Note: the PDK is modified. The flow below ran on IHP SG13G2 with a modified .lib file, in which the cells' delays, pin capacitances and power were randomly rescaled. The results are therefore not those of the original IHP SG13G2. The other PDK files (.lef, .gds, wire RC) are unchanged.

[config.mk]
export PLATFORM = ihp-sg13g2
export DESIGN_NAME = yuv_burst_writer_flat
export DESIGN_NICKNAME = d
export VERILOG_FILES = /design/src/rtl/yuv_burst_writer_if.sv /design/src/rtl/yuv_burst_writer.sv /design/src/flat_wrapper.sv
export SDC_FILE = /design/constraint.sdc
export NUM_CORES = 1
export LEC_CHECK = 0
export BUFFER_PORTS_ARGS = -buffer_cell sg13g2_buf_4
export CORE_ASPECT_RATIO = 1.4
export CORE_MARGIN = 35
export CORE_UTILIZATION = 50
export CTS_CLUSTER_DIAMETER = 100
export CTS_CLUSTER_SIZE = 4
export DETAILED_ROUTE_END_ITERATION = 10
export LIB_FILES = /design/modified/sg13g2_stdcell_typ_1p20V_25C.lib
export MAX_ROUTING_LAYER = Metal4
export PLACE_DENSITY_LB_ADDON = 0.12
export SLEW_MARGIN = 20
export SYNTH_ARGS = -nofsm -noshare
export SYNTH_HDL_FRONTEND = slang
export SYNTH_SLANG_ARGS = --single-unit
[constraint.sdc]
create_clock -name clk -period 1.5 [get_ports clk]
set_input_delay 0.3 -clock clk [delete_from_list [all_inputs] [get_ports clk]]
set_output_delay 0.3 -clock clk [all_outputs]
set_load 0.01 [all_outputs]
[src/rtl/yuv_burst_writer_if.sv]
// Pixel-stream / BRAM-write bundle for yuv_burst_writer.
// YUV_WR_STALL_CNT_EN adds the stall_cnt status signal.
interface yuv_burst_writer_if #(
  parameter int unsigned DATA_W = 8,
  parameter int unsigned ADDR_W = 7
) ();
  logic              w_ready;
  logic              pix_valid;
  logic [DATA_W-1:0] pix_data;
  logic              pix_ready;
  logic              data_valid;
  logic              bram_we;
  logic [ADDR_W-1:0] bram_addr;
  logic [DATA_W-1:0] bram_din;
  logic              busy;
  logic [15:0]       burst_cnt;
`ifdef YUV_WR_STALL_CNT_EN
  logic [15:0]       stall_cnt;
`endif

  modport master (
    input  w_ready, pix_valid, pix_data,
    output pix_ready, data_valid, bram_we, bram_addr, bram_din, busy, burst_cnt
`ifdef YUV_WR_STALL_CNT_EN
    , output stall_cnt
`endif
  );

  modport slave (
    output w_ready, pix_valid, pix_data,
    input  pix_ready, data_valid, bram_we, bram_addr, bram_din, busy, burst_cnt
`ifdef YUV_WR_STALL_CNT_EN
    , input stall_cnt
`endif
  );
endinterface

[src/rtl/yuv_burst_writer.sv]
// Writes one BURST_LEN-word burst into the YUV BRAM per rising edge of w_ready.
// YUV_WR_STALL_CNT_EN adds a saturating count of stalled BURST cycles.
module yuv_burst_writer #(
  parameter int unsigned DATA_W    = 8,
  parameter int unsigned BURST_LEN = 96,
  parameter int unsigned ADDR_W    = 7
) (
  input logic                 clk,
  input logic                 rst,
  yuv_burst_writer_if.master  wr_if
);

  typedef enum logic [1:0] {StIdle, StBurst, StDone} state_e;

  localparam logic [ADDR_W-1:0] LastAddr = ADDR_W'(BURST_LEN - 1);

  state_e            state_q, state_d;
  logic [ADDR_W-1:0] addr_q, addr_d;
  logic              pend_q, pend_d;
  logic              w_ready_q;
  logic              dv_q;
  logic [ADDR_W-1:0] bram_addr_q;
  logic [DATA_W-1:0] bram_din_q;
  logic [15:0]       burst_cnt_q, burst_cnt_d;
  logic              rise;
  logic              accept;

  assign rise   = wr_if.w_ready & ~w_ready_q;
  assign accept = (state_q == StBurst) & wr_if.pix_valid;

  always_comb begin
    state_d     = state_q;
    addr_d      = addr_q;
    pend_d      = pend_q;
    burst_cnt_d = burst_cnt_q;
    unique case (state_q)
      StIdle: begin
        if (rise || pend_q) begin
          state_d = StBurst;
          pend_d  = 1'b0;
        end
      end
      StBurst: begin
        // w_ready only queues another burst here; it never ends this one
        if (rise) pend_d = 1'b1;
        if (accept) begin
          if (addr_q == LastAddr) begin
            addr_d  = '0;
            state_d = StDone;
          end else begin
            addr_d = addr_q + 1'b1;
          end
        end
      end
      StDone: begin
        if (rise) pend_d = 1'b1;
        burst_cnt_d = burst_cnt_q + 16'd1;
        state_d     = StIdle;
      end
      default: state_d = StIdle;
    endcase
  end

  always_ff @(posedge clk) begin
    if (rst) begin
      state_q     <= StIdle;
      addr_q      <= '0;
      pend_q      <= 1'b0;
      w_ready_q   <= 1'b0;
      dv_q        <= 1'b0;
      bram_addr_q <= '0;
      bram_din_q  <= '0;
      burst_cnt_q <= '0;
    end else begin
      state_q     <= state_d;
      addr_q      <= addr_d;
      pend_q      <= pend_d;
      w_ready_q   <= wr_if.w_ready;
      dv_q        <= accept;
      burst_cnt_q <= burst_cnt_d;
      if (accept) begin
        bram_addr_q <= addr_q;
        bram_din_q  <= wr_if.pix_data;
      end
    end
  end

`ifdef YUV_WR_STALL_CNT_EN
  logic [15:0] stall_cnt_q;

  always_ff @(posedge clk) begin
    if (rst) begin
      stall_cnt_q <= '0;
    end else if ((state_q == StBurst) && !wr_if.pix_valid && (stall_cnt_q != 16'hFFFF)) begin
      stall_cnt_q <= stall_cnt_q + 16'd1;
    end
  end

  assign wr_if.stall_cnt = stall_cnt_q;
`endif

  assign wr_if.pix_ready  = (state_q == StBurst);
  assign wr_if.busy       = (state_q != StIdle);
  assign wr_if.data_valid = dv_q;
  assign wr_if.bram_we    = dv_q;
  assign wr_if.bram_addr  = bram_addr_q;
  assign wr_if.bram_din   = bram_din_q;
  assign wr_if.burst_cnt  = burst_cnt_q;

endmodule

[src/flat_wrapper.sv]
// flat-port wrapper written by rule: the top's interface ports become plain ports
module yuv_burst_writer_flat 
#(
  parameter int unsigned DATA_W    = 8,
  parameter int unsigned BURST_LEN = 96,
  parameter int unsigned ADDR_W    = 7
)
  (clk, rst, wr_if_w_ready, wr_if_pix_valid, wr_if_pix_data, wr_if_pix_ready, wr_if_data_valid, wr_if_bram_we, wr_if_bram_addr, wr_if_bram_din, wr_if_busy, wr_if_burst_cnt);
  yuv_burst_writer_if #(.DATA_W(DATA_W), .ADDR_W(ADDR_W)) wr_if_i ();
  input logic clk;
  input logic rst;
  input wire logic [$bits(wr_if_i.w_ready)-1:0] wr_if_w_ready;
  input wire logic [$bits(wr_if_i.pix_valid)-1:0] wr_if_pix_valid;
  input wire logic [$bits(wr_if_i.pix_data)-1:0] wr_if_pix_data;
  output wire logic [$bits(wr_if_i.pix_ready)-1:0] wr_if_pix_ready;
  output wire logic [$bits(wr_if_i.data_valid)-1:0] wr_if_data_valid;
  output wire logic [$bits(wr_if_i.bram_we)-1:0] wr_if_bram_we;
  output wire logic [$bits(wr_if_i.bram_addr)-1:0] wr_if_bram_addr;
  output wire logic [$bits(wr_if_i.bram_din)-1:0] wr_if_bram_din;
  output wire logic [$bits(wr_if_i.busy)-1:0] wr_if_busy;
  output wire logic [$bits(wr_if_i.burst_cnt)-1:0] wr_if_burst_cnt;
  assign wr_if_i.w_ready = wr_if_w_ready;
  assign wr_if_i.pix_valid = wr_if_pix_valid;
  assign wr_if_i.pix_data = wr_if_pix_data;
  assign wr_if_pix_ready = wr_if_i.pix_ready;
  assign wr_if_data_valid = wr_if_i.data_valid;
  assign wr_if_bram_we = wr_if_i.bram_we;
  assign wr_if_bram_addr = wr_if_i.bram_addr;
  assign wr_if_bram_din = wr_if_i.bram_din;
  assign wr_if_busy = wr_if_i.busy;
  assign wr_if_burst_cnt = wr_if_i.burst_cnt;
  yuv_burst_writer #(.DATA_W(DATA_W), .BURST_LEN(BURST_LEN), .ADDR_W(ADDR_W)) u_core (.clk(clk), .rst(rst), .wr_if(wr_if_i));
endmodule
[ihp-sg13g2_excerpts/config.mk]
# Some lines of ihp-sg13g2/config.mk
# The design's config.mk overrides what is set with ?=.
export DONT_USE_CELLS += \
sg13g2_lgcp_1 \
sg13g2_sighold \
sg13g2_slgcp_1 \
sg13g2_dfrbp_2
export IO_PLACER_V ?= Metal2
export IO_PLACER_H ?= Metal3
export CORE_MARGIN ?= 17.5
export PLACE_DENSITY ?= 0.65
export MIN_ROUTING_LAYER    ?= Metal2
export MAX_ROUTING_LAYER    ?= Metal5
[ihp-sg13g2_excerpts/tech.lef]
# Some lines of ihp-sg13g2/lef/sg13g2_tech.lef
LAYER Metal2
  TYPE ROUTING ;
  DIRECTION VERTICAL ;
  PITCH 0.48 ;
  WIDTH 0.20 ;
END Metal2
LAYER Metal3
  TYPE ROUTING ;
  DIRECTION HORIZONTAL ;
  PITCH 0.42 ;
  WIDTH 0.20 ;
END Metal3
LAYER Metal4
  TYPE ROUTING ;
  DIRECTION VERTICAL ;
  PITCH 0.48 ;
  WIDTH 0.20 ;
END Metal4
LAYER Metal5
  TYPE ROUTING ;
  DIRECTION HORIZONTAL ;
  PITCH 0.42 ;
  WIDTH 0.20 ;
END Metal5
# Some lines of ihp-sg13g2/lef/sg13g2_stdcell.lef
SITE CoreSite
  CLASS CORE ;
  SIZE 0.48 BY 3.78 ;
END CoreSite
[ihp-sg13g2_excerpts/setRC.tcl]
# Some lines of ihp-sg13g2/setRC.tcl
# kohm/um and pF/um, for estimates until the routed wires are extracted.
set_layer_rc -layer Metal2 -resistance 2.53519E-03 -capacitance 1.69121E-04
set_layer_rc -layer Metal3 -resistance 1.54329E-03 -capacitance 1.82832E-04
set_layer_rc -layer Metal4 -resistance 6.31424E-04 -capacitance 1.66454E-04
set_layer_rc -layer Metal5 -resistance 6.84051E-04 -capacitance 8.57431E-05
set_wire_rc -signal -resistance 2.07259E-03 -capacitance 1.73072E-04
set_wire_rc -clock -resistance 2.48603E-03 -capacitance 1.44812E-04
[ihp-sg13g2_excerpts/modified/cells.lib]
/* modified .lib: these are not the original PDK's values */
/* An excerpt, not the whole library; the values are the modified ones that the flow read. It holds,
   for a selection of cell families, the type with the most total area after synthesis of run 1.
   Some cells of the worst setup path after synthesis of run 1 are included. Some of that path's
   arcs have their delay table, with only the index points near the path's slews and loads. Where
   several tables fit an arc's edges, the slowest sets its delay; tables that set no delay on this
   path are left out. Further tables are examples, with their first few index points only. Other
   cells, attributes and tables are omitted. */
/* /design/modified/sg13g2_stdcell_typ_1p20V_25C.lib (modified) */
library (sg13g2_stdcell_typ_1p20V_25C) {
  delay_model : table_lookup;
  capacitive_load_unit (1,pf);
  leakage_power_unit : "1pW";
  time_unit : "1ns";
  voltage_unit : "1V";
  input_threshold_pct_fall : 50;
  input_threshold_pct_rise : 50;
  nom_voltage : 1.2;
  output_threshold_pct_fall : 50;
  output_threshold_pct_rise : 50;
  slew_lower_threshold_pct_fall : 20;
  slew_lower_threshold_pct_rise : 20;
  slew_upper_threshold_pct_fall : 80;
  slew_upper_threshold_pct_rise : 80;
  power_lut_template (POWER_7x7ds1) {
    variable_1 : input_transition_time;
    variable_2 : total_output_net_capacitance;
  }
  lu_table_template (TIMING_DELAY_7x7ds1) {
    variable_1 : input_net_transition;
    variable_2 : total_output_net_capacitance;
  }
  power_lut_template (passive_POWER_7x1ds1) {
    variable_1 : input_transition_time;
  }
  cell (sg13g2_a21oi_1) {
    area : 9.072;
    cell_leakage_power : 51.5147;
    pin (Y) {
      direction : "output";
      function : "!((A1*A2)+B1)";
      max_capacitance : 0.3;
      timing () {
        related_pin : "A1";
        timing_sense : negative_unate;
        timing_type : combinational;
        cell_rise (TIMING_DELAY_7x7ds1) {
          index_1 ("0.0186, 0.0966");
          index_2 ("0.001, 0.0234, 0.039");
          values ( \
            "0.0450338, 0.171555, 0.257987", \
            "0.0697419, 0.202716, 0.289554" \
          );
        }
      }
      internal_power () {
        related_pin : "B1";
        rise_power (POWER_7x7ds1) {
          index_1 ("0.0186, 0.0966");
          index_2 ("0.001, 0.0234");
          values ( \
            "0.00293236, 0.00351742", \
            "0.00285463, 0.00319201" \
          );
        }
      }
    }
    pin (A1) {
      direction : "input";
      capacitance : 0.00232072;
    }
    pin (A2) {
      direction : "input";
      capacitance : 0.00234811;
    }
    pin (B1) {
      direction : "input";
      capacitance : 0.00221628;
    }
  }
  cell (sg13g2_and4_1) {
    area : 14.5152;
    cell_leakage_power : 88.1072;
    pin (X) {
      direction : "output";
      function : "(A*B*C*D)";
      max_capacitance : 0.3;
      timing () {
        related_pin : "B";
        timing_sense : positive_unate;
        timing_type : combinational;
        cell_rise (TIMING_DELAY_7x7ds1) {
          index_1 ("0.0186, 0.0966");
          index_2 ("0.001, 0.0234, 0.039");
          values ( \
            "0.100791, 0.16653, 0.202053", \
            "0.124066, 0.190031, 0.225927" \
          );
        }
      }
    }
    pin (A) {
      direction : "input";
      capacitance : 0.00248826;
    }
    pin (B) {
      direction : "input";
      capacitance : 0.00262058;
    }
    pin (C) {
      direction : "input";
      capacitance : 0.00261575;
    }
    pin (D) {
      direction : "input";
      capacitance : 0.00262411;
    }
  }
  cell (sg13g2_buf_1) {
    area : 7.2576;
    cell_leakage_power : 66.1902;
    pin (X) {
      direction : "output";
      function : "A";
      max_capacitance : 0.3;
    }
    pin (A) {
      direction : "input";
      capacitance : 0.00192388;
    }
  }
  cell (sg13g2_buf_8) {
    area : 23.5872;
    pin (X) {
      direction : "output";
      function : "A";
      max_capacitance : 2.4;
      timing () {
        related_pin : "A";
        timing_sense : positive_unate;
        timing_type : combinational;
        cell_rise (TIMING_DELAY_7x7ds1) {
          index_1 ("0.0186, 0.0966");
          index_2 ("0.001, 0.1872");
          values ( \
            "0.0715141, 0.16475", \
            "0.119908, 0.21465" \
          );
        }
      }
    }
    pin (A) {
      direction : "input";
      capacitance : 0.00728091;
    }
  }
  cell (sg13g2_dfrbpq_1) {
    area : 48.9888;
    cell_leakage_power : 219.522;
    pin (Q) {
      direction : "output";
      function : "IQ";
      max_capacitance : 0.3;
      timing () {
        related_pin : "CLK";
        timing_sense : non_unate;
        timing_type : rising_edge;
        cell_rise (TIMING_DELAY_7x7ds1) {
          index_1 ("0.0186, 0.0966");
          index_2 ("0.001, 0.0234, 0.039");
          values ( \
            "0.142244, 0.201616, 0.241034", \
            "0.176434, 0.236329, 0.275852" \
          );
        }
      }
    }
    pin (CLK) {
      direction : "input";
      capacitance : 0.00271429;
      internal_power () {
        rise_power (passive_POWER_7x1ds1) {
          index_1 ("0.0186, 0.0966");
          values ( \
            "0.0129248, 0.0124728" \
          );
        }
      }
    }
    pin (D) {
      direction : "input";
      capacitance : 0.00139123;
    }
    pin (RESET_B) {
      direction : "input";
      capacitance : 0.00498493;
    }
    ff (IQ,IQN) {
      clear : "RESET_B'";
      clocked_on : "CLK";
      next_state : "D";
    }
  }
  cell (sg13g2_inv_1) {
    area : 5.4432;
    cell_leakage_power : 27.0914;
    pin (Y) {
      direction : "output";
      function : "!(A)";
      max_capacitance : 0.3;
      timing () {
        related_pin : "A";
        timing_sense : negative_unate;
        timing_type : combinational;
        cell_rise (TIMING_DELAY_7x7ds1) {
          index_1 ("0.0186, 0.0966");
          index_2 ("0.001, 0.0234");
          values ( \
            "0.0267341, 0.110366", \
            "0.0517834, 0.165593" \
          );
        }
      }
    }
    pin (A) {
      direction : "input";
      capacitance : 0.00223661;
    }
  }
  cell (sg13g2_mux2_1) {
    area : 18.144;
    cell_leakage_power : 147.803;
    pin (X) {
      direction : "output";
      function : "(!S*A0)+(S*A1)";
      max_capacitance : 0.3;
      timing () {
        related_pin : "S";
        timing_sense : negative_unate;
        timing_type : combinational;
        when : "(A0 * !A1)";
        cell_fall (TIMING_DELAY_7x7ds1) {
          index_1 ("0.0966, 0.174");
          index_2 ("0.001, 0.0234");
          values ( \
            "0.187471, 0.259417", \
            "0.21066, 0.282477" \
          );
        }
      }
    }
    pin (A0) {
      direction : "input";
      capacitance : 0.00255811;
    }
    pin (A1) {
      direction : "input";
      capacitance : 0.00265384;
    }
    pin (S) {
      direction : "input";
      capacitance : 0.00464629;
    }
  }
  cell (sg13g2_nand2_1) {
    area : 7.2576;
    cell_leakage_power : 49.5598;
    pin (Y) {
      direction : "output";
      function : "!(A*B)";
      max_capacitance : 0.3;
      internal_power () {
        related_pin : "B";
        rise_power (POWER_7x7ds1) {
          index_1 ("0.0186, 0.0966, 0.174");
          index_2 ("0.001, 0.0234, 0.039");
          values ( \
            "0.00339513, 0.00365192, 0.00360896", \
            "0.00312961, 0.00341498, 0.00342403", \
            "0.0033321, 0.00330765, 0.00337224" \
          );
        }
      }
    }
    pin (A) {
      direction : "input";
      capacitance : 0.00245304;
    }
    pin (B) {
      direction : "input";
      capacitance : 0.0025314;
    }
  }
  cell (sg13g2_nand3_1) {
    area : 9.072;
    pin (Y) {
      direction : "output";
      function : "!(A*B*C)";
      max_capacitance : 0.3;
      timing () {
        related_pin : "B";
        timing_sense : negative_unate;
        timing_type : combinational;
        cell_fall (TIMING_DELAY_7x7ds1) {
          index_1 ("0.0186, 0.0966, 0.174");
          index_2 ("0.001, 0.0234");
          values ( \
            "0.0527817, 0.186757", \
            "0.0785079, 0.220834", \
            "0.0954725, 0.252065" \
          );
        }
      }
    }
    pin (A) {
      direction : "input";
      capacitance : 0.0024478;
    }
    pin (B) {
      direction : "input";
      capacitance : 0.00255807;
    }
    pin (C) {
      direction : "input";
      capacitance : 0.00253229;
    }
  }
  cell (sg13g2_nor2_1) {
    area : 7.2576;
    cell_leakage_power : 68.8265;
    pin (Y) {
      direction : "output";
      function : "!(A+B)";
      max_capacitance : 0.3;
    }
    pin (A) {
      direction : "input";
      capacitance : 0.00243254;
    }
    pin (B) {
      direction : "input";
      capacitance : 0.00233525;
    }
  }
  cell (sg13g2_nor4_2) {
    area : 21.7728;
    pin (Y) {
      direction : "output";
      function : "!(A+B+C+D)";
      max_capacitance : 0.6;
      timing () {
        related_pin : "B";
        timing_sense : negative_unate;
        timing_type : combinational;
        cell_rise (TIMING_DELAY_7x7ds1) {
          index_1 ("0.0966, 0.174");
          index_2 ("0.001, 0.0468");
          values ( \
            "0.173939, 0.538439", \
            "0.195735, 0.566467" \
          );
        }
      }
    }
    pin (A) {
      direction : "input";
      capacitance : 0.0046071;
    }
    pin (B) {
      direction : "input";
      capacitance : 0.00457373;
    }
    pin (C) {
      direction : "input";
      capacitance : 0.00453765;
    }
    pin (D) {
      direction : "input";
      capacitance : 0.00442718;
    }
  }
  cell (sg13g2_o21ai_1) {
    area : 9.072;
    cell_leakage_power : 58.2544;
    pin (Y) {
      direction : "output";
      function : "!((A1+A2)*B1)";
      max_capacitance : 0.3;
      timing () {
        related_pin : "A1";
        timing_sense : negative_unate;
        timing_type : combinational;
        cell_rise (TIMING_DELAY_7x7ds1) {
          index_1 ("0.0186, 0.0966");
          index_2 ("0.001, 0.0234");
          values ( \
            "0.0521364, 0.174429", \
            "0.0743717, 0.199705" \
          );
        }
      }
    }
    pin (A1) {
      direction : "input";
      capacitance : 0.00343898;
    }
    pin (A2) {
      direction : "input";
      capacitance : 0.00340741;
    }
    pin (B1) {
      direction : "input";
      capacitance : 0.00327382;
    }
  }
  cell (sg13g2_or3_1) {
    area : 12.7008;
    cell_leakage_power : 60.9615;
    pin (X) {
      direction : "output";
      function : "(A+B+C)";
      max_capacitance : 0.3;
      timing () {
        related_pin : "A";
        timing_sense : positive_unate;
        timing_type : combinational;
        cell_rise (TIMING_DELAY_7x7ds1) {
          index_1 ("0.0186, 0.0966");
          index_2 ("0.001, 0.0234, 0.039");
          values ( \
            "0.0645564, 0.132197, 0.175907", \
            "0.105442, 0.173477, 0.217147" \
          );
        }
      }
    }
    pin (A) {
      direction : "input";
      capacitance : 0.00236075;
    }
    pin (B) {
      direction : "input";
      capacitance : 0.00230014;
    }
    pin (C) {
      direction : "input";
      capacitance : 0.0021868;
    }
  }
  cell (sg13g2_tiehi) {
    area : 7.2576;
    cell_leakage_power : 36.001;
    pin (L_HI) {
      direction : "output";
      function : "1";
    }
  }
  cell (sg13g2_xnor2_1) {
    area : 14.5152;
    cell_leakage_power : 109.07;
    pin (Y) {
      direction : "output";
      function : "!(A^B)";
      max_capacitance : 0.3;
      timing () {
        related_pin : "A";
        timing_sense : non_unate;
        timing_type : combinational;
        cell_rise (TIMING_DELAY_7x7ds1) {
          index_1 ("0.0186, 0.0966");
          index_2 ("0.001, 0.0234, 0.039");
          values ( \
            "0.0505884, 0.173366, 0.257003", \
            "0.0762022, 0.203282, 0.287257" \
          );
        }
      }
    }
    pin (A) {
      direction : "input";
      capacitance : 0.00556557;
    }
    pin (B) {
      direction : "input";
      capacitance : 0.00503743;
    }
  }
}
Results with the modified .lib:
* Yosys cells after proc, flatten, opt, wreduce, memory -nomap -nowiden
Cells that the tools add are included.
** Word-level totals
- Register bits after elaboration :: 43
- Word-level logic and storage cells :: 36
** Operators by class
- Add/subtract/negate cells :: 2
- Equality and inequality tests :: 7
- Multiplexer cells :: 8
- Bitwise logic cells :: 3
- Reduce and logical (&&, ||, !) cells :: 8
** Operators with widths (number)
- 16-bit by 1-bit adder with 16-bit output (second input constant) :: 1
- 2-bit by 1-bit inequality test with 1-bit output (second input constant) :: 4
- 7-bit by 1-bit adder with 7-bit output (second input constant) :: 1
- 7-bit equality test (second input constant) :: 1
- 7-bit two-way mux :: 1
- 2-bit two-way mux :: 3
- 3-bit AND reduction :: 2
- 2-bit case mux with 2 select lines :: 1
- 2-bit nonzero test :: 2
- 1-bit bitwise AND :: 2
- 2-bit by 1-bit equality test with 1-bit output (second input constant) :: 1
- 2-bit equality test (second input constant) :: 1
- 2-bit logical NOT :: 1
- 1-bit two-way mux :: 2
- 1-bit case mux with 2 select lines :: 1
- 2-bit AND reduction :: 1
- 2-bit OR reduction :: 1
- 1-bit logical OR :: 1
- 1-bit inverter :: 1

* Longest topological paths before layout
Gate-level depths: netlist of run 1.
- Depth after elaboration :: 5
- Gate-level depth with buffers :: 6
- Mapped depth without buffers :: 4

* Worst setup path after synthesis of run 1
No wires, ideal clock.
- Path kind :: reg-to-reg
- Start point :: register u_core.burst_cnt_q[6] (netlist: u_core.wr_if.burst_cnt[6])
- End point :: register u_core.burst_cnt_q[15] (netlist: u_core.wr_if.burst_cnt[15])
- Library setup time :: 0.112 ns
- Arrival :: 0.955 ns
- Required time :: 1.388 ns
- Slack :: 0.433 ns
- Stages on the path, launching flop included :: 6
- Buffers on the path :: 1
- Clock period less this slack :: 1.067 ns
- Cells stage by stage :: dfrbpq_1 and4_1 buf_8 nand3_1 nor4_2 mux2_1
** On the way
- Cells in the longest elaborated chain, start to end :: 1
** Ends and longest elaborated chain
- start, declared :: RTL line yuv_burst_writer.sv:24 : logic [15:0] burst_cnt_q, burst_cnt_d;
- start signal, assigned :: RTL line yuv_burst_writer.sv:80 : burst_cnt_q <= burst_cnt_d;
- 16-bit by 1-bit adder with 16-bit output :: RTL line yuv_burst_writer.sv:57 : burst_cnt_d = burst_cnt_q + 16'd1;
No other way between the ends.
A chain may end at the register's enable or synchronous reset.

* Final worst setup path of run 1
- Start point :: register u_core.state_q[0]
- End point :: output wr_if_pix_ready
** On the way
- Cells in the longest elaborated chain, start to end :: 1
** Ends and longest elaborated chain
- start, declared :: RTL line yuv_burst_writer.sv:17 : state_e state_q, state_d;
- start signal, assigned :: RTL line yuv_burst_writer.sv:66 : state_q <= StIdle;
- start signal, assigned :: RTL line yuv_burst_writer.sv:75 : state_q <= state_d;
- 2-bit by 1-bit equality test with 1-bit output :: RTL line yuv_burst_writer.sv:102 : assign wr_if.pix_ready = (state_q == StBurst);
- end, declared :: RTL line flat_wrapper.sv:15 : output wire logic [$bits(wr_if_i.pix_ready)-1:0] wr_if_pix_ready;
No other way between the ends.

* The excerpt's cells in the synthesized netlist of run 1
** Instances and area
- dfrbpq_1 :: number 43, area of all instances 2106.5 sq um
- nand2_1 :: number 38, area of all instances 275.8 sq um
- a21oi_1 :: number 28, area of all instances 254.0 sq um
- or3_1 :: number 11, area of all instances 139.7 sq um
- xnor2_1 :: number 9, area of all instances 130.6 sq um
- nor2_1 :: number 15, area of all instances 108.9 sq um
- o21ai_1 :: number 11, area of all instances 99.8 sq um
- inv_1 :: number 12, area of all instances 65.3 sq um
- buf_1 :: number 8, area of all instances 58.1 sq um
- buf_8 :: number 2, area of all instances 47.2 sq um
- nand3_1 :: number 5, area of all instances 45.4 sq um
- nor4_2 :: number 1, area of all instances 21.8 sq um
- mux2_1 :: number 1, area of all instances 18.1 sq um
- and4_1 :: number 1, area of all instances 14.5 sq um
- tiehi :: number 1, area of all instances 7.3 sq um
- other types (12) :: number 25, area of all instances 306.6 sq um
- all cells :: number 211, area of all instances 3699.6 sq um

* Worst setup path after synthesis of run 1, arc by arc
No wires, ideal clock.
** Launch
- Path kind :: reg-to-reg
- Clock arrival at the launching flip-flop :: 0.0000 ns
** Arc by arc
- dfrbpq_1 :: timing arc CLK->Q, transitions rise->rise, input slew 0.0000 ns, fanout 6, load 0.0236 pF, arc delay 0.1939 ns
- and4_1 :: timing arc B->X, transitions rise->rise, input slew 0.0947 ns, fanout 1, load 0.0074 pF, arc delay 0.1424 ns
- buf_8 :: timing arc A->X, transitions rise->rise, input slew 0.0444 ns, fanout 7, load 0.0180 pF, arc delay 0.0960 ns
- nand3_1 :: timing arc B->Y, transitions rise->fall, input slew 0.0304 ns, fanout 3, load 0.0102 pF, arc delay 0.1122 ns
- nor4_2 :: timing arc B->Y, transitions fall->rise, input slew 0.1136 ns, fanout 1, load 0.0047 pF, arc delay 0.2082 ns
- mux2_1 :: timing arc S->X, transitions rise->fall, input slew 0.1431 ns, fanout 1, load 0.0014 pF, arc delay 0.2027 ns
** End of the path
- Arrival :: 0.9554 ns
- Required time :: 1.3882 ns
- Slack :: 0.4328 ns

Results with the modified .lib:
==> run_results.csv, run 1 <==
group,metric,value,unit
cells_and_area,seq_area,2110,um2
timing,final.setup_skew,4.08,ps
synthesis,ys_ff_latch,43,
power_and_ir_drop,combPwrFrac,3.9,%
placed_design,port-buffer-count,46,
floorplan,io_pins,47,
floorplan,die_y,172,um
cells_and_area,areaGrowthSynthToFinish,30.2,%
setup_path,worstSetupStartpointType,"flop",
power_and_ir_drop,internal_power,2.20,mW
timing,rsz0062_at_grt,"no",
setup_path,cp.arrival,1010,ps
drt,drt_iter0_drc,40,
min_path,hold_path.class,"primary input to flop",
cells_and_area,final_core_util,67.6,%
timing,setup_viol,0,
setup_path,reg2reg_depth,5,
setup_path,rrSetupSlack,210,ps
drt,dr.pass1.iters,4,
floorplan,nWellTaps,0,
clock_tree,path_clk_slew,60,ps
cells_and_area,multi_input_area,1360,um2
floorplan,fp-row-count,26,
timing,min_period,1310,ps
timing,hold_viol_final,0,
setup_path,r2r_start,"u_core.state_q[1]",
setup_path,rr_endpoint,"u_core.wr_if.burst_cnt[11]",
power_and_ir_drop,p_seq_share,73.2,%
clock_tree,cts.sinks,43,
global_route,grt_start_max_net_pins,9,
min_path,whs_endpoint,"u_core.wr_if.bram_din[3]",
status,outcome,"completed",
clock_tree,cts_root_buf,"buf_4",
setup_path,slowest_delay,280,ps
clock_tree,cts_setup_buffers,0,
timing,min_period_over_period,87.2,%
clock_tree,cts.path.max_buffers,2,
drt,wl_per_cell,21.4,um
cells_and_area,fillers,380,
setup_path,critPathRequiredTime,1200,ps
cells_and_area,nets,324,
floorplan,die_w,143,um
drt,drc,0,
global_route,grt_pass1_wl,10400,um
cells_and_area,drive_gt1_share,19.4,%
global_route,grt-ovfl-total,0,
timing,fmax,764,MHz
power_and_ir_drop,switching_share,12.1,%
run,maxCapViolCount,0,
power_and_ir_drop,vdd_drop_max,3.31,mV
clock_tree,cts_max_level,3,
global_route,grt_pass1_vias,1564,
synthesis,yosysUniqueCellTypes,27,
floorplan,core,7120,um2
timing,fanout_violations,0,
clock_tree,clk_latency,290,ps
synthesis,synth_seq_area_share,56.9,%
min_path,hp-start,"wr_if_pix_data[3]",
floorplan,initial_core_util,51.9,%
power_and_ir_drop,power.share.clock,22.9,%
cells_and_area,insertedDiodeCount,0,
power_and_ir_drop,p_leak,96.9,nW
power_and_ir_drop,powerDensity,520,nW/um2
timing,hold_ws,187,ps
setup_path,crit_fanout,6,
drt,ant_nets,0,
clock_tree,cts_buffers,9,
clock_tree,post_cts_resize_count,0,
placed_design,hpwl,5560,um
setup_path,worst_path_max_delay_cell,"nor2b_1",
timing,relSlewSlack,90.3,%
synthesis,yosysWarningCount,1,
timing,slew_viol_final,0,
synthesis,syn_area,3700,um2
power_and_ir_drop,p_switching,0.303,mW
timing,tightest_slew,243,ps
min_path,hold_path_depth,3,
setup_path,crit_chain,"nor2b_1 -> buf_4",
drt,drt-total-wl,6740,um
drt,viasPerCell,4.95,
setup_path,cp-end-kind,"output port",
clock_tree,hold_buffers,0,
timing,finalSetupTns,0,ps
floorplan,dieArea,24500,um2
synthesis,netlist_instances,211,
clock_tree,cts_tree,"built",
drt,num_vias,1558,
placed_design,place.gp.congestion,0.622,
global_route,globalRouteTotalUtil,5.33,%
setup_path,crit_type,"flop to output port",
global_route,antenna_found_initial,0,
synthesis,avgSynthCellArea,17.5,um2
per-layer routing:
metal / GRT usage, % / part of all wire (%) / routed length [um]
Metal4: 0 / 0.30 / 20
Metal5: - / 0 / 0
Metal3: 5.96 / 41 / 2780
Metal2: 9.85 / 58 / 3940
state kept, by name (all words and copies together), names as in the netlist:
signal and flops:
u_core.wr_if.bram_addr 7, u_core.w_ready_q 1, u_core.addr_q 7, u_core.wr_if.burst_cnt 16
u_core.state_q 2, u_core.wr_if.bram_din 8, u_core.wr_if.bram_we 1, u_core.pend_q 1
stage by stage:
step | setup WS (ps) | area, um2 | cells | power (mW)
2_1_floorplan | 433 | 4000 | 253 | 1.91
3_3_place_gp | 255 | 4610 | 301 | 1.96
3_5_place_dp | 233 | 4610 | 301 | 1.96
4_1_cts | 185 | 4820 | 315 | 2.53
5_1_grt | 97.6 | 4820 | 315 | 2.58
6_report | 192 | 4820 | 315 | 2.51
power groups by stage:
stage	registers [mW]	logic, mW	clock network (mW)
2_1_floorplan	1.86	0.0482	0
3_3_place_gp	1.86	0.0968	0
3_5_place_dp	1.86	0.0980	0
4_1_cts	1.83	0.0984	0.594
5_1_grt	1.83	0.110	0.639
6_report	1.83	0.0977	0.573
worst max-delay path by stage:
| stage | startpoint | to | slack [ps] | depth (start not counted) |
|---|---|---|---|---|
| final | u_core.state_q[0] | wr_if_pix_ready | 190 | 2 |
| after floorplan | u_core.wr_if.burst_cnt[6] | u_core.wr_if.burst_cnt[15] | 430 | 5 |
| after global routing | u_core.state_q[0] | wr_if_pix_ready | 100 | 2 |
| after detailed placement | u_core.state_q[1] | u_core.wr_if.burst_cnt[11] | 230 | 5 |
| after global placement | u_core.state_q[0] | u_core.wr_if.burst_cnt[8] | 260 | 5 |
| after CTS | u_core.state_q[0] | wr_if_pix_ready | 180 | 2 |
cells by family after synthesis:
logic type	Yosys count	share of synthesized area, %
flops	43	56.9
simple gates	92	22.4
xor+xnor	11	4.32
buf+inv	24	6.08
other cells	1	0.196
compound gates	39	9.56
mux	1	0.490
critical path: cells and delay by family (launching register included):
| family | cells | cell delay, ps |
|---|---|---|
| buf+inv | 1 | 220 |
| simple gates | 1 | 280 |
| flops | 1 | 220 |
layout by cell type, fill, tap and decap left out, drive strengths merged, types with 9 or more instances in the layout:
master  instances
nor2           15
nand2          38
or3            11
inv            12
o21ai          11
dfrbpq         43
xnor2           9
tiehi          43
a21oi          28
buf            74
cell usage after synthesis, drive strengths merged:
master / count / area (um2)
or2: 1 / 9.07
or4: 2 / 29.0
nor2: 15 / 109
nand3b: 3 / 38.1
inv: 12 / 65.3
and4: 1 / 14.5
and3: 1 / 12.7
nand2: 38 / 276
xnor2: 9 / 131
and2: 1 / 9.07
dfrbpq: 43 / 2110
nor2b: 5 / 45.4
xor2: 2 / 29.0
mux2: 1 / 18.1
nand4: 2 / 21.8
buf: 12 / 160
o21ai: 11 / 99.8
nor3: 4 / 36.3
a21oi: 28 / 254
or3: 11 / 140
tiehi: 1 / 7.26
nand3: 5 / 45.4
nor4: 3 / 43.5
area by class of cell:
type	count	share of cell area, %
tie cells	43	6.48
flip-flops and latches	43	43.7
clock buffers	14	4.22
repair buffers	60	16.0
inverters	12	1.36
multi-input cells	143	28.2
No activity file was read; power rests on OpenSTA's default activity.
==> run 2: changes to the inputs <==
--- a/config.mk
+++ b/config.mk
@@ -15,6 +15,7 @@
 export LIB_FILES = /design/modified/sg13g2_stdcell_typ_1p20V_25C.lib
 export MAX_ROUTING_LAYER = Metal4
 export PLACE_DENSITY_LB_ADDON = 0.12
+export RECOVER_POWER = 25
 export SLEW_MARGIN = 20
 export SYNTH_ARGS = -nofsm -noshare
 export SYNTH_HDL_FRONTEND = slang
Results with the modified .lib:
==> run 2 against run 1 <==
Effect of this change:
- final cell count did not move
- clock power hardly changed
- critical path depth is the same
- sequential share of layout area rose by 0.87 points
- wire length about the same
- non-clock buffer count is the same
- global-route usage did not move
- first-iteration DRC count increased by 10%
==> run_results.csv, run 2 (synthesis results as in run 1) <==
group,metric,value,unit
placed_design,placed_area,4610,um2
timing,rsz0062_at_grt,"no",
cells_and_area,insertedDiodeCount,0,
floorplan,fp-row-count,26,
timing,setup_viol,0,
timing,hold_viol_final,0,
cells_and_area,drive_gt1_share,15.2,%
timing,final.setup_skew,4.14,ps
cells_and_area,fin_area,4720,um2
min_path,hold_path.class,"primary input to flop",
drt,wl_metal2,3960,um
timing,fanout_violations,0,
floorplan,dieArea,24500,um2
setup_path,reg2reg_depth,5,
clock_tree,hold_buffers,0,
setup_path,cp.arrival,1010,ps
floorplan,initial_core_util,51.9,%
setup_path,r2r_start,"u_core.state_q[0]",
setup_path,rr_endpoint,"u_core.wr_if.burst_cnt[11]",
cells_and_area,largest_reg_flops,16,
floorplan,io_pins,47,
timing,tightest_slew,243,ps
drt,maxUsedRoutingLayer,"Metal4",
status,outcome,"completed",
floorplan,core,7120,um2
drt,num_vias,1558,
drt,dr_wl_metal3,2780,um
clock_tree,path_clk_slew,60,ps
timing,min_period,1310,ps
setup_path,crit_fanout,6,
drt,wl_per_cell,21.4,um
drt,viasPerCell,4.95,
placed_design,port-buffer-count,46,
setup_path,worstSetupStartpointType,"flop",
drt,ant_nets,0,
timing,relSlewSlack,90.3,%
floorplan,die_w,143,um
clock_tree,post_cts_resize_count,0,
global_route,grt-ovfl-total,0,
power_and_ir_drop,vdd_drop_max,3.31,mV
global_route,grt_pass1_vias,1564,
setup_path,crit_type,"flop to output port",
drt,drt_iter0_drc,44,
setup_path,critPathRequiredTime,1200,ps
min_path,hp-start,"wr_if_pix_data[7]",
clock_tree,cts_max_level,3,
power_and_ir_drop,powerDensity,529,nW/um2
power_and_ir_drop,p_leak,98.8,nW
floorplan,die_y,172,um
clock_tree,cts_root_buf,"buf_4",
placed_design,hpwl,5560,um
timing,min_period_over_period,87.5,%
setup_path,cp-end-kind,"output port",
clock_tree,cts_tree,"built",
cells_and_area,areaGrowthSynthToFinish,27.7,%
drt,drt-total-wl,6750,um
clock_tree,cts.sinks,43,
timing,slew_viol_final,0,
global_route,grt_pass1_wl,10400,um
clock_tree,cts.path.max_buffers,2,
min_path,whs_endpoint,"u_core.wr_if.bram_din[7]",
power_and_ir_drop,p_total,2.50,mW
timing,fmax,762,MHz
placed_design,pre_cts_ws,233,ps
floorplan,nWellTaps,0,
drt,dr.pass1.iters,4,
cells_and_area,nets,324,
global_route,antenna_found_initial,0,
min_path,hold_path_depth,3,
global_route,globalRouteTotalUtil,5.33,%
run,maxCapViolCount,0,
clock_tree,cts_setup_buffers,0,
drt,wl_metal4,14,um
drt,drc,0,
global_route,grt_start_max_net_pins,9,
clock_tree,clk_latency,290,ps
timing,final.setup.worst_slack,188,ps
cells_and_area,mostFrequentLayoutCells,"buf_4, dfrbpq_1, tiehi",
setup_path,rrSetupSlack,210,ps
timing,finalSetupTns,0,ps
placed_design,place.gp.congestion,0.622,
cells_and_area,final_common_cell,"buf_4",
clock_tree,cts_buffers,9,
==> run 2: layout make-up <==
type / count / area, um2
clock buffer: 14 / 203
fill: 387 / 2400
inverter: 12 / 65.3
multi-input combinational: 143 / 1360
sequential: 43 / 2110
tie: 43 / 312
timing repair buffer: 60 / 675
==> run 2: worst max path at each step <==
stage | startpoint | to | slack [ps]
after global placement | u_core.state_q[0] | u_core.wr_if.burst_cnt[8] | 260
final | u_core.state_q[0] | wr_if_pix_ready | 190
after detailed placement | u_core.state_q[1] | u_core.wr_if.burst_cnt[11] | 230
after global routing | u_core.state_q[0] | wr_if_pix_ready | 100
after CTS | u_core.state_q[0] | wr_if_pix_ready | 180
after floorplan | u_core.wr_if.burst_cnt[6] | u_core.wr_if.burst_cnt[15] | 430
==> run 2: critical path, stage by stage, from the launching register on <==
cell	delay [ps]
dfrbpq_1	220
nor2b_1	290
buf_4	220
==> run 2: where the power goes <==
part | switching, mW | internal, mW
sequential | 0.00626 | 1.83
combinational | 0.0508 | 0.0408
clock | 0.244 | 0.328
==> run 2: metrics by stage <==
step | hold WS, ps | utilization, % | cells
after floorplan | 250 | - | 253
after global placement | 260 | 64.8 | 301
after detailed placement | 266 | 64.8 | 301
after CTS | 169 | 67.6 | 315
after global routing | 160 | 66.3 | 315
final | 187 | 66.3 | 315
==> run 2: per-layer routing <==
layer   global-route usage [%]  vias to the layer above
Metal3                    5.96                        5
Metal1                       -                      896
Metal4                       0                        0
Metal5                       -                        -
Metal2                    9.85                      657
==> run 3: changes to the inputs <==
--- a/config.mk
+++ b/config.mk
@@ -9,6 +9,7 @@
 export CORE_ASPECT_RATIO = 1.4
 export CORE_MARGIN = 35
 export CORE_UTILIZATION = 50
+export CTS_BUF_LIST = sg13g2_buf_16
 export CTS_CLUSTER_DIAMETER = 100
 export CTS_CLUSTER_SIZE = 4
 export DETAILED_ROUTE_END_ITERATION = 10
Results with the modified .lib:
==> run 3 against run 2 <==
Effect of this change:
- critical endpoint is now u_core.wr_if.burst_cnt[8]
- cell area up 4.6%
- sequential power about the same
- clock skew is 0.98 ps lower
- first-iteration DRC count up 34%
- flip-flop and latch count unchanged
- clock power grew 110%
- fmax rose by 0.68%
- setup slack gained 8.9 ps
- power rose by 25%
- sequential share of layout area is 2.0 points lower
- register-to-register slack about the same
==> run_results.csv, run 3 (synthesis results as in run 1) <==
group,metric,value,unit
global_route,grt_pass1_wl,10500,um
clock_tree,cts_setup_buffers,0,
power_and_ir_drop,p_leak,95.7,nW
power_and_ir_drop,powerDensity,633,nW/um2
power_and_ir_drop,vdd_drop_max,11.2,mV
setup_path,worstSetupStartpointType,"flop",
floorplan,die_y,172,um
drt,drt_iter0_drc,59,
drt,maxUsedRoutingLayer,"Metal4",
clock_tree,cts_max_level,3,
setup_path,critPathRequiredTime,1590,ps
timing,min_period_over_period,86.9,%
floorplan,io_pins,47,
floorplan,die_w,143,um
min_path,hold_path.class,"flop to flop",
setup_path,path_delay_family,"simple AND/OR/NAND/NOR gates",
timing,finalSetupTns,0,ps
floorplan,core,7120,um2
setup_path,slowest_delay,320,ps
timing,setup_viol,0,
power_and_ir_drop,combPwrFrac,2.9,%
floorplan,nWellTaps,0,
drt,dr_wl_metal3,2800,um
global_route,grt-ovfl-total,0,
timing,min_period,1300,ps
timing,tightest_slew,243,ps
timing,fmax,768,MHz
drt,dr.pass1.iters,4,
clock_tree,cts_root_buf,"buf_16",
clock_tree,path_clk_slew,30,ps
timing,fanout_violations,0,
cells_and_area,drive_gt1_share,13.0,%
drt,wl_per_cell,21.9,um
clock_tree,post_cts_resize_count,0,
power_and_ir_drop,p_switching,0.387,mW
timing,final.setup_skew,3.16,ps
placed_design,port-buffer-count,46,
global_route,grt_pass1_vias,1562,
floorplan,initial_core_util,51.9,%
timing,slew_viol_final,0,
clock_tree,hold_buffers,0,
drt,drc,0,
cells_and_area,fin_cells,315,
setup_path,cp.arrival,1390,ps
cells_and_area,final_core_util,69.4,%
drt,wl_metal2,4080,um
clock_tree,cts_tree,"built",
placed_design,placedCellCount,301,
cells_and_area,mostFrequentLayoutCells,"dfrbpq_1, tiehi, nand2_1",
global_route,globalRouteTotalUtil,5.40,%
clock_tree,cts.sinks,43,
floorplan,dieArea,24500,um2
power_and_ir_drop,p_seq_share,59.1,%
setup_path,crit_chain,"nand3b_1 -> or4_1 -> buf_1 -> or3_1 -> a21oi_1",
setup_path,crit_buf_inv,1,
setup_path,crit_fanout,8,
power_and_ir_drop,internal_power,2.74,mW
cells_and_area,areaGrowthSynthToFinish,33.5,%
drt,drt-total-wl,6900,um
power_and_ir_drop,switching_share,12.4,%
global_route,grt_start_max_net_pins,9,
clock_tree,clk_latency,200,ps
drt,num_vias,1561,
cells_and_area,largest_reg_flops,16,
drt,ant_nets,0,
clock_tree,cts_buffers,9,
timing,rsz0062_at_grt,"no",
setup_path,cp-end-kind,"flop",
timing,relSlewSlack,90.3,%
clock_tree,cts.path.max_buffers,2,
drt,viasPerCell,4.96,
run,maxCapViolCount,0,
drt,wl_metal4,22,um
cells_and_area,insertedDiodeCount,0,
floorplan,fp-row-count,26,
global_route,antenna_found_initial,0,
placed_design,hpwl,5560,um
placed_design,place.gp.congestion,0.622,
timing,hold_viol_final,0,
cells_and_area,nets,324,
setup_path,crit_type,"flop to flop",
power_and_ir_drop,power.share.clock,38.0,%
setup_path,worst_path_max_delay_cell,"or4_1",
status,outcome,"completed",
[run 3: power groups by stage]
stage	Sequential, mW	Combinational, mW	Clock (mW)
finish	1.85	0.0920	1.19
global route	1.85	0.104	1.26
CTS	1.85	0.0989	1.21
detailed placement	1.86	0.0980	0
global placement	1.86	0.0968	0
floorplan	1.86	0.0482	0
[run 3: per-layer routing]
layer	GRT usage, %	up-vias
Metal3	5.67	8
Metal1	-	898
Metal2	10.5	655
Metal5	-	-
Metal4	0	0
[run 3: cell type report]
class,instances,area (um2)
multi-input combinational,143,1360
clock buffer,9,408
tie,43,312
timing repair buffer,60,660
inverter,12,65.3
clock inverter,5,27.2
fill,364,2180
sequential,43,2110
[run 3: tightest hold or removal path: cells and delay by family (launching register included)]
family	cells	cell delay, ps
DFF	1	150
AOI/OAI and AO/OA	1	50
and+or+nand+nor	1	30
[run 3: path summary, 6_finish.rpt]
kind,startpoint,to,slack (ps),cells after the start
max reg2reg,u_core.state_q[1],u_core.wr_if.burst_cnt[8],200,5
min reg2reg,u_core.wr_if.bram_addr[2],u_core.wr_if.bram_addr[2],260,2
min,u_core.wr_if.bram_addr[2],u_core.wr_if.bram_addr[2],260,2
max,u_core.state_q[1],u_core.wr_if.burst_cnt[8],200,5
[run 3: through the flow]
| stage | area, um2 | hold slack, ps | worst slack (ps) | total power [mW] |
|---|---|---|---|---|
| 2_1_floorplan | 4000 | 250 | 433 | 1.91 |
| 3_3_place_gp | 4610 | 260 | 255 | 1.96 |
| 3_5_place_dp | 4610 | 266 | 233 | 1.96 |
| 4_1_cts | 5050 | 265 | 216 | 3.16 |
| 5_1_grt | 4940 | 267 | 116 | 3.21 |
| 6_report | 4940 | 265 | 197 | 3.13 |
